## src/rtl/demux18_pkg.sv

```systemverilog
// Shared constants and FSM state type for the 1:8 TDM demultiplexer.
package demux18_pkg;

   localparam int NUM_SLOTS = 8;
   localparam int SLOT_W    = 3;

   typedef enum logic [0:0] {
      ST_HUNT   = 1'b0,
      ST_LOCKED = 1'b1
   } demux18_state_e;

endpackage

```

## src/rtl/demux18_slot_ctr.sv

```systemverilog
// Slot counter for the TDM demux: advances per consumed sample, reloads to 1
// when a sync sample is taken as slot 0, flags the last slot of a frame.
module demux18_slot_ctr
   import demux18_pkg::*;
(
   input  logic              clk,
   input  logic              rst,
   input  logic              inc,
   input  logic              load1,
   output logic [SLOT_W-1:0] slot,
   output logic              wrap
);

   logic [SLOT_W-1:0] slot_d;
   logic [SLOT_W-1:0] slot_q;

   // next slot value
   always_comb begin
      slot_d = slot_q;
      if (load1) begin
         slot_d = SLOT_W'(1);
      end else if (inc) begin
         slot_d = slot_q + SLOT_W'(1);
      end else begin
         slot_d = slot_q;
      end
   end

   // slot register
   always_ff @(posedge clk or posedge rst) begin
      if (rst) begin
         slot_q <= SLOT_W'(0);
      end else begin
         slot_q <= slot_d;
      end
   end

   assign slot = slot_q;
   assign wrap = (slot_q == SLOT_W'(NUM_SLOTS - 1));

endmodule

```

## src/rtl/demux18_tdm.sv

```systemverilog
// Time-division 1:8 demultiplexer with frame sync and lock FSM.
// Define DEMUX18_SLOT_OUT_EN to expose the current slot on output s.
module demux18_tdm
   import demux18_pkg::*;
#(
   parameter int WIDTH = 1
) (
   input  logic              clk,
   input  logic              rst,
   input  logic              en,
   input  logic              sync,
   input  logic [WIDTH-1:0]  din,
   output logic [WIDTH-1:0]  y0,
   output logic [WIDTH-1:0]  y1,
   output logic [WIDTH-1:0]  y2,
   output logic [WIDTH-1:0]  y3,
   output logic [WIDTH-1:0]  y4,
   output logic [WIDTH-1:0]  y5,
   output logic [WIDTH-1:0]  y6,
   output logic [WIDTH-1:0]  y7,
   output logic              frame_valid,
   output logic              locked,
   output logic              sync_err
`ifdef DEMUX18_SLOT_OUT_EN
   ,
   output logic [SLOT_W-1:0] s
`endif
);

   demux18_state_e    state_d, state_q;
   logic [WIDTH-1:0]  hold_d [0:NUM_SLOTS-2];
   logic [WIDTH-1:0]  hold_q [0:NUM_SLOTS-2];
   logic [WIDTH-1:0]  y_d    [0:NUM_SLOTS-1];
   logic [WIDTH-1:0]  y_q    [0:NUM_SLOTS-1];
   logic              frame_valid_d, frame_valid_q;
   logic              sync_err_d, sync_err_q;
   logic              locked_d, locked_q;
   logic              slot_inc_s, slot_load_s, slot_wrap_s;
   logic [SLOT_W-1:0] slot_s;

   demux18_slot_ctr u_slot_ctr (
      .clk   (clk),
      .rst   (rst),
      .inc   (slot_inc_s),
      .load1 (slot_load_s),
      .slot  (slot_s),
      .wrap  (slot_wrap_s)
   );

   // next-state, hold capture and frame publish
   always_comb begin
      state_d       = state_q;
      hold_d        = hold_q;
      y_d           = y_q;
      frame_valid_d = 1'b0;
      sync_err_d    = 1'b0;
      slot_inc_s    = 1'b0;
      slot_load_s   = 1'b0;
      if (en) begin
         case (state_q)
            ST_HUNT: begin
               if (sync) begin
                  hold_d[0]   = din;
                  slot_load_s = 1'b1;
                  state_d     = ST_LOCKED;
               end else begin
                  state_d     = ST_HUNT;
               end
            end
            ST_LOCKED: begin
               if (sync && (slot_s != SLOT_W'(0))) begin
                  // realign: the partial frame is dropped, this sample is slot 0
                  sync_err_d  = 1'b1;
                  hold_d[0]   = din;
                  slot_load_s = 1'b1;
               end else if (slot_wrap_s) begin
                  for (int k = 0; k < NUM_SLOTS - 1; k++) begin
                     y_d[k] = hold_q[k];
                  end
                  y_d[NUM_SLOTS-1] = din;
                  frame_valid_d    = 1'b1;
                  slot_inc_s       = 1'b1;
               end else begin
                  for (int k = 0; k < NUM_SLOTS - 1; k++) begin
                     if (slot_s == SLOT_W'(k)) begin
                        hold_d[k] = din;
                     end else begin
                        hold_d[k] = hold_q[k];
                     end
                  end
                  slot_inc_s = 1'b1;
               end
            end
            default: begin
               state_d = ST_HUNT;
            end
         endcase
      end else begin
         state_d = state_q;
      end
      locked_d = (state_d == ST_LOCKED);
   end

   // state and output registers
   always_ff @(posedge clk or posedge rst) begin
      if (rst) begin
         state_q       <= ST_HUNT;
         frame_valid_q <= 1'b0;
         sync_err_q    <= 1'b0;
         locked_q      <= 1'b0;
         for (int k = 0; k < NUM_SLOTS - 1; k++) begin
            hold_q[k] <= '0;
         end
         for (int k = 0; k < NUM_SLOTS; k++) begin
            y_q[k] <= '0;
         end
      end else begin
         state_q       <= state_d;
         frame_valid_q <= frame_valid_d;
         sync_err_q    <= sync_err_d;
         locked_q      <= locked_d;
         hold_q        <= hold_d;
         y_q           <= y_d;
      end
   end

   assign y0          = y_q[0];
   assign y1          = y_q[1];
   assign y2          = y_q[2];
   assign y3          = y_q[3];
   assign y4          = y_q[4];
   assign y5          = y_q[5];
   assign y6          = y_q[6];
   assign y7          = y_q[7];
   assign frame_valid = frame_valid_q;
   assign sync_err    = sync_err_q;
   assign locked      = locked_q;
`ifdef DEMUX18_SLOT_OUT_EN
   assign s           = slot_s;
`endif

endmodule

```

## config.mk

```make
export PLATFORM = ihp-sg13g2
export DESIGN_NAME = demux18_tdm
export DESIGN_NICKNAME = d
export VERILOG_FILES = /design/src/rtl/demux18_pkg.sv /design/src/rtl/demux18_slot_ctr.sv /design/src/rtl/demux18_tdm.sv
export SDC_FILE = /design/constraint.sdc
export NUM_CORES = 1
export LEC_CHECK = 0
export ABC_CLOCK_PERIOD_IN_PS = 1630
export BUFFER_PORTS_ARGS = -buffer_cell sg13g2_buf_2
export CAP_MARGIN = 20
export CORE_AREA = 22 22 85 88
export DETAILED_ROUTE_END_ITERATION = 10
export DIE_AREA = 0 0 107 110
export MAX_ROUTING_LAYER = Metal4
export PLACE_DENSITY = 0.66
export SETUP_SLACK_MARGIN = 0.4
export SLEW_MARGIN = 20
export SYNTH_ARGS = -nofsm -noshare
export SYNTH_HDL_FRONTEND = slang
export SYNTH_SLANG_ARGS = --single-unit
```

## constraint.sdc

```tcl
create_clock -name clk -period 1.63 [get_ports clk]
set_input_delay 0 -clock clk [delete_from_list [all_inputs] [get_ports clk]]
set_output_delay 0 -clock clk [all_outputs]
set_load 0.05 [all_outputs]
```

==> results of run 1 <==
[kinds of logic after synthesis]
| kind of cell | after synthesis | synth area share |
|---|---|---|
| buffers and inverters | 8 | 0.0530 |
| DFF | 21 | 0.601 |
| AOI/OAI and AO/OA | 7 | 0.0488 |
| and+or+nand+nor | 25 | 0.138 |
| muxes | 15 | 0.159 |
[area by class of cell]
cell class | instances | area, µm²
Clock inverter | 3 | 16.3
Clock buffer | 5 | 45.4
Timing Repair Buffer | 27 | 241
Inverter | 4 | 21.8
Sequential cell | 21 | 1030
Multi-Input combinational cell | 47 | 591
Fill cell | 238 | 2100
[cells in the final DEF (no fill, tap or decap)]
cell	instances
a221oi_1	1
buf_1	10
nor2_1	2
and2_1	2
nand3_1	4
inv_1	7
o21ai_1	1
nor3_2	1
buf_2	20
a21o_1	4
a21oi_1	1
nand3b_1	2
nor3_1	6
nand2_1	2
nand2b_1	3
nor4_1	1
nor2b_1	2
dfrbpq_1	21
mux2_1	15
dlygate4sd3_1	2
[worst paths after layout]
path / start / to / slack [ns] / depth (start not counted)
hold reg to reg: y7 / y7 / 0.32 / 1
hold / removal: en / u_slot_ctr.slot[0] / 0.02 / 3
min in group asynchronous: rst / u_slot_ctr.slot[1] / 0.25 / 3
max in group asynchronous: rst / y6 / 1.12 / 4
setup reg to reg: locked / y4 / 0.56 / 4
setup / recovery: sync / y4 / 0.48 / 6
[what timing repair did]
| item | CTS | global route |
|---|---|---|
| setup buffers | 0 | 2 |
| endpoints found under the setup margin | 0 | 5 |
| hold endpoints to repair | 1 | 1 |
| hold buffers | 1 | 1 |
[report_power, final]
| group | internal, mW | switching (mW) |
|---|---|---|
| logic | 0.135 | 0.192 |
| clock network | 0.0667 | 0.104 |
| registers | 0.900 | 0.0550 |
| total | 1.10 | 0.351 |
[per-layer routing]
metal,vias to the layer above,track usage
Metal1,343,-
Metal2,248,0.0842
Metal3,2,0.0471
Metal4,0,0
Metal5,-,-
[state kept, by name (all words and copies together), names as in the netlist]
name,count
frame_valid,1
y6,1
locked,1
sync_err,1
y3,1
y4,1
u_slot_ctr.slot,3
hold_q,7
y2,1
y1,1
y0,1
y5,1
y7,1
[critical path, cell delays in order]
cell and delay (ns):
dlygate4sd3_1 0.36, buf_2 0.10, nand3b_1 0.19, nor3_2 0.19
buf_1 0.20, mux2_1 0.19
==> metrics, run 1 <==
status completed; die area 0.0118 mm²; Setup crit start kind input pin; number of maximum-capacitance violations 0; CTS tree done; Max IR drop VDD 4.34 mV; Antenna diodes 0; max-slew violations 0; dpl cells 95; critical path peak fanout 6; Crit. End Element flip-flop; antenna viol nets, final 0; mapped cell area 0.00171 mm²; Tot GR Track Use 0.0441; final setup fails 0; largest net degree at the start of global routing 9; first-pass GRT wire length 3870 µm; RSZ-0062 raised after global routing no; vias 593; root buf cell buf_2; Clock Pin Slew Worst Setup and Hold Paths 0.06 ns; vias in the first global route 633; Final TNS setup 0 ns; syn_area_per_cell 22.5 µm²; clock tree buffer depth 2; core area 0.00404 mm²; Die X 107 µm; yosys warns 1; # H-tree levels 2; global route total overflow 0; max-fanout violation count 0; top cells by count, synth dfrbpq_1, mux2_1, nor3_1; Metal2 WL 1420 µm; leak pwr 140 nW; share of layout cells above drive strength 1 0.196; Pwr Density 747 mW/mm²; initial antenna violation count 0; clock insertion delay at the later pin of the skew report 0.19 ns; Crit Path Category input pin to flip-flop; Worst Tran Pin Value 0.213 ns; router iterations before antenna repair 3; most frequent cell after synthesis dfrbpq_1; drt first-iter violations 40; Synth top area share 0.601; Metal4 wire len 27 µm; worst slack, placed 0.465 ns; num rows 17; Final nets 111; period utilization 0.707; Layout Skew 0.00248 ns; total power draw 1.45 mW; worst hold path class input pin to flip-flop; port buffer count 15; DR top layer Metal4; leading area contributor after synthesis dfrbpq_1; worst hold margin 0.0175 ns; Post-synth top flop dfrbpq_1; clock period minus worst slack 1.15 ns; die height 110 µm; post-route cell area 0.00195 mm²; Initial Utilization 0.423; sequential area share after synthesis 0.601; #FFs+latches synth 21; hpwl dp 1860 µm; final core area utilization 0.481; n_taps 0; Cell variety after synth 20; vias per cell 5.54; cts repair resizes 0; DRC 0; slew margin rel. 0.915; area grow syn2layout 13.7%; Post-Syn Instances 76; final worst slack 0.478 ns; final hold violations 0; Arr. time, crit path 1.23 ns; Max Freq 868 MHz; number of buffers created by CTS 5; Final Non-Filler Cells 107; WL Metal3 1020 µm; IO Count 16; placed cell area 0.00184 mm²; Post-Synthesis Net Count 81; GP Congestion 0.602; clk sinks 21; Worst EP required 1.71 ns; WL final 2470 µm; Area contributors post-synth dfrbpq_1, mux2_1, nor3_1; per-cell routed wire length 23.0 µm
Power figures use the tool's default switching activity.
==> run 2: changes to the inputs <==
ABC_CLOCK_PERIOD_IN_PS = 1000   (was 1630)
PLACE_DENSITY = 0.69   (was 0.66)
clock period = 1 ns   (was 1.63 ns; I/O delays follow)
==> run 2 against run 1 <==
Net effect: total power increased by 73%; wire length is 21% higher; global-route usage increased by 0.68 points; die area stayed put; register-to-register slack lost 0.46 ns; setup slack got worse by 0.38 ns; core utilization increased by 7.2 points; design area is 15% higher; sequential share of layout area down 6.5 points; final cell count rose by 12%; critical path type is now flip-flop to flip-flop; largest power group unchanged.
==> metrics, run 2 (synthesis results as in run 1) <==
max-slew violations 0 (unchanged); Antenna diodes 0 (unchanged); die area 0.0118 mm² (unchanged); num rows 17 (unchanged); Worst Tran Pin Value 0.240 ns (+0.0272 ns); critical path peak fanout 8 (+2); dpl cells 97 (+2.1%); Final nets 124 (+12%); RSZ-0062 raised after global routing yes; share of layout cells above drive strength 1 0.342 (+0.145); CTS tree done; clock period minus worst slack 0.899 ns; initial antenna violation count 0 (unchanged); Arr. time, crit path 0.99 ns (-0.24 ns); IO Count 16 (unchanged); vias 676 (+14%); GP Congestion 0.593 (-1.5%); clk sinks 21 (unchanged); Crit Path Category flip-flop to flip-flop; vias in the first global route 677 (+7.0%); drt first-iter violations 40 (unchanged); per-cell routed wire length 24.9 µm (+7.9%); global route total overflow 0 (unchanged); worst r2r dst y3; commonest non-fill, non-tap cells in the layout buf_2, dfrbpq_1, mux2_1, buf_1; Initial Utilization 0.423 (unchanged); DRC 0 (unchanged); Layout Skew 0.00678 ns (+0.00430 ns); root buf cell buf_2; Crit. End Element flip-flop; number of maximum-capacitance violations 0 (unchanged); final worst slack 0.101 ns (-0.377 ns); post-route cell area 0.00224 mm² (+15%); n_taps 0 (unchanged); hold path cells 3 (unchanged); max reg flops 7 (unchanged); final hold violations 0 (unchanged); worst slack, placed 0.0703 ns (-0.395 ns); Clock Pin Slew Worst Setup and Hold Paths 0.07 ns (about the same); router iterations before antenna repair 4 (+1); clock insertion delay at the later pin of the skew report 0.20 ns (about the same); max-fanout violation count 0 (unchanged); Max IR drop VDD 5.48 mV (+26%); Die X 107 µm (unchanged); placed cell area 0.00187 mm² (+1.8%); core area 0.00404 mm² (unchanged); Worst Hold Launch en; Final Non-Filler Cells 120 (+12%); Tot GR Track Use 0.0509 (+0.00684); Pwr Density 1130 mW/mm² (+51%); Max Freq 1110 MHz; leak pwr 126 nW (-10%); port buffer count 15 (unchanged); reg2reg setup slack 0.10 ns (-0.46 ns); total power draw 2.51 mW (+73%); most common cell after layout, fill and taps aside buf_2; WL final 2980 µm (+21%); Reg-to-Reg Start locked; status completed; Worst EP required 1.09 ns (-0.62 ns); largest net degree at the start of global routing 9 (unchanged); hpwl dp 1970 µm (+6.0%); clock tree buffer depth 2 (unchanged); first-pass GRT wire length 4440 µm (+15%); largest register by flop count hold_q; worst hold path endpoint u_slot_ctr.slot[0]; die height 110 µm (unchanged); # H-tree levels 2 (unchanged); vias per cell 5.63 (+1.6%); number of buffers created by CTS 5 (unchanged); Setup crit start kind flip-flop; R2R depth 4 (unchanged); slew margin rel. 0.904 (-0.0108); final setup fails 0 (unchanged); Final TNS setup 0 ns (unchanged); worst hold path class input pin to flip-flop; period utilization 0.899; area grow syn2layout 30.6%; antenna viol nets, final 0 (unchanged)
-- run 2: cell count changes in the layout (fill, tap and decap cells not counted), sizes merged --
cell and change:
buf +13
-- run 2: how the worst max path moves through the flow --
stage	from	endpoint	slack [ns]
finish	locked	y3	0.10
global route	locked	y7	0.05
CTS	locked	y7	0.10
detailed placement	locked	hold_q[0]	0.07
global placement	u_slot_ctr.slot[0]	y3	0.11
floorplan	locked	y0	0.04
-- run 2: where the power goes --
part | total [mW] | internal, mW | switching (mW)
registers | 1.57 | 1.47 | 0.0973
clock network | 0.294 | 0.109 | 0.185
logic | 0.651 | 0.298 | 0.353
total | 2.51 | 1.88 | 0.635
-- run 2: cell type report --
class	count	area, µm²
sequential	21	1040
clock buffer	5	45.4
fill	225	1810
timing repair buffer	40	472
clock inverter	3	16.3
inverter	4	23.6
multi-input combinational	47	642
-- run 2: through the flow --
stage / hold slack, ns / util
global placement: 0.190 / 0.463
CTS: 0.0177 / 0.515
global route: 0.0213 / 0.553
floorplan: 0.0853 / -
finish: 0.0302 / 0.553
detailed placement: 0.193 / 0.463
-- run 2: metal layers --
layer | global-route usage | up-vias | wire, µm
Metal1 | - | 367 | -
Metal2 | 0.0984 | 301 | 1740
Metal4 | 0 | 0 | 28
Metal3 | 0.0535 | 8 | 1210
Metal5 | - | - | 0
-- run 2: repair_timing --
item	in CTS	in global routing
endpoints found under the hold margin	1	0
setup buffers	4	9
pin swaps	4	10
hold buffers	2	0
resized for setup	15	14
setup endpoints to repair	21	26
-- run 2: critical path, stage by stage (launching register included) --
cell and delay (ns):
dfrbpq_2 0.20, nand3b_1 0.15, nor3_2 0.15, buf_8 0.13, mux2_1 0.16
==> run 3: changes to the inputs <==
REMOVE_ABC_BUFFERS = 1   (was not set)
==> run 3 against run 2 <==
Net effect: register-to-register slack worse by 0.03 ns; clock-buffer cell count unchanged; clock skew is 0.00086 ns lower; core utilization shrank 0.72 points; global-route usage down 0.26 points; via count shrank 4.3%; wire length shrank 3.9%; sequential power about the same; fmax decreased by 2.9%; clock power is 4% lower; sequential cell count unchanged.
==> metrics, run 3 (synthesis results as in run 1) <==
status completed; CTS tree done; antenna viol nets, final 0 (unchanged); port buffer count 15 (unchanged); Tot GR Track Use 0.0483 (-0.00261); Clock Pin Slew Worst Setup and Hold Paths 0.06 ns (about the same); Setup crit start kind flip-flop; Pwr Density 1100 mW/mm² (-2.5%); DRC 0 (unchanged); CP peak stage delay 0.20 ns (about the same); Antenna diodes 0 (unchanged); worst hold path class input pin to flip-flop; CP cell instances nand3b_1 -> nor3_2 -> buf_8 -> mux2_1; highest-delay cell along the critical path dfrbpq_1; clock power share 0.116 (about the same); critical path peak fanout 8 (unchanged); Initial Utilization 0.423 (unchanged); hpwl dp 1900 µm (-3.6%); max-fanout violation count 0 (unchanged); commonest non-fill, non-tap cells in the layout buf_2, dfrbpq_1, mux2_1; drt first-iter violations 14 (-65%); # H-tree levels 2 (unchanged); max-slew violations 0 (unchanged); share of layout cells above drive strength 1 0.350 (+0.00876); clk sinks 21 (unchanged); Comb power frac 0.241 (-0.018); die area 0.0118 mm² (unchanged); post-route cell area 0.00221 mm² (-1.3%); WL final 2870 µm (-3.9%); period utilization 0.927 (+0.0272); clock insertion delay at the later pin of the skew report 0.19 ns (about the same); global route total overflow 0 (unchanged); worst slack, placed 0.0824 ns (+0.0121 ns); clock tree buffer depth 2 (unchanged); Crit Path Category flip-flop to flip-flop; leak pwr 128 nW (+1.9%); vias in the first global route 696 (+2.8%); Layout Skew 0.00592 ns (-0.000860 ns); sw frac 0.248 (-0.00411); sequential cell fraction of total power 0.643 (+0.019); root buf cell buf_2; Die X 107 µm (unchanged); max reg flops 7 (unchanged); placed cell area 0.00189 mm² (+1.2%); final setup fails 0 (unchanged); final hold violations 0 (unchanged); Metal2 WL 1660 µm (-4.7%); WL Metal3 1190 µm (-2.1%); switching pwr 0.602 mW (-5.3%); Max IR drop VDD 3.07 mV (-44%); vias 647 (-4.3%); IO Count 16 (unchanged); per-cell routed wire length 24.5 µm (-1.4%); Final nets 121 (-2.4%); RSZ-0062 raised after global routing yes; Crit. End Element flip-flop; clock period minus worst slack 0.927 ns (+0.0272 ns); die height 110 µm (unchanged); area grow syn2layout 29.0%; cell internal pwr 1.82 mW (-3.2%); core area 0.00404 mm² (unchanged); Worst EP required 1.08 ns (about the same); initial antenna violation count 0 (unchanged); dpl cells 98 (+1.0%); number of buffers created by CTS 5 (unchanged); Worst Tran Pin Value 0.241 ns (+0.000541 ns); final core area utilization 0.546 (-0.00718); Metal4 wire len 18 µm (-36%); router iterations before antenna repair 3 (-1); Arr. time, crit path 1.01 ns (+0.02 ns); final worst slack 0.0734 ns (-0.0272 ns); GP Congestion 0.603 (+1.8%); Max Freq 1080 MHz (-2.9%); num rows 17 (unchanged); n_taps 0 (unchanged); most common cell after layout, fill and taps aside buf_2; number of maximum-capacitance violations 0 (unchanged); largest register by flop count hold_q; slew margin rel. 0.904 (about the same); largest net degree at the start of global routing 9 (unchanged); vias per cell 5.53 (-1.8%); Final Non-Filler Cells 117 (-2.5%); first-pass GRT wire length 4340 µm (-2.1%)
[run 3: cell count changes in the layout (fill, tap and decap cells not counted), sizes merged]
| cell | before | now |
|---|---|---|
| buf | 43 | 40 |
[run 3: final cells by class]
type                            instances  area [µm²]
Multi-Input combinational cell         47         650
Clock buffer                            5        45.4
Inverter                                4        21.8
Sequential cell                        21        1030
Clock inverter                          3        16.3
Timing Repair Buffer                   37         441
Fill cell                             221        1830
[run 3: critical path, delay by kind of cell, from the launching register on]
| kind | cells | cell delay (ns) |
|---|---|---|
| buf+inv | 1 | 0.13 |
| flops | 1 | 0.20 |
| mux | 1 | 0.16 |
| simple gates | 2 | 0.34 |
[run 3: power groups by stage]
stage | clock (mW) | sequential [mW] | combinational [mW]
2_1_floorplan | 0 | 1.75 | 0.198
3_3_place_gp | 0 | 1.57 | 0.545
3_5_place_dp | 0 | 1.57 | 0.553
4_1_cts | 0.288 | 1.56 | 0.580
5_1_grt | 0.320 | 1.58 | 0.624
6_report | 0.282 | 1.56 | 0.583
[run 3: path summary, 6_finish.rpt]
kind | startpoint | endpoint | slack [ns] | cells past startpoint
setup / recovery | locked | y2 | 0.07 | 4
hold / removal | sync | locked | 0.04 | 2
setup reg to reg | locked | y2 | 0.07 | 4
hold reg to reg | hold_q[6] | y0 | 0.32 | 1
max in group asynchronous | rst | hold_q[6] | 0.49 | 4
min in group asynchronous | rst | u_slot_ctr.slot[1] | 0.21 | 2
[run 3: what timing repair did]
item                                    in CTS  in global routing
hold endpoints to repair                     1                  0
setup buffers                                8                  1
hold buffers                                 2                  0
cloned                                       0                  0
pin swaps                                    9                  2
gates resized for setup                     20                  4
endpoints found under the setup margin      22                 24
[run 3: metal layers]
| layer | part of all wire | global-route usage |
|---|---|---|
| Metal3 | 0.41 | 0.0545 |
| Metal4 | 0.0063 | 0 |
| Metal5 | 0 | - |
| Metal2 | 0.58 | 0.0886 |
[run 3: metrics by stage]
stage	hold WS [ns]	total power, mW	setup TNS, ns
floorplan	0.0853	1.95	-3.66
global placement	0.192	2.11	0
detailed placement	0.194	2.13	0
CTS	0.0231	2.43	0
global route	0.0181	2.52	-0.0150
finish	0.0382	2.42	0
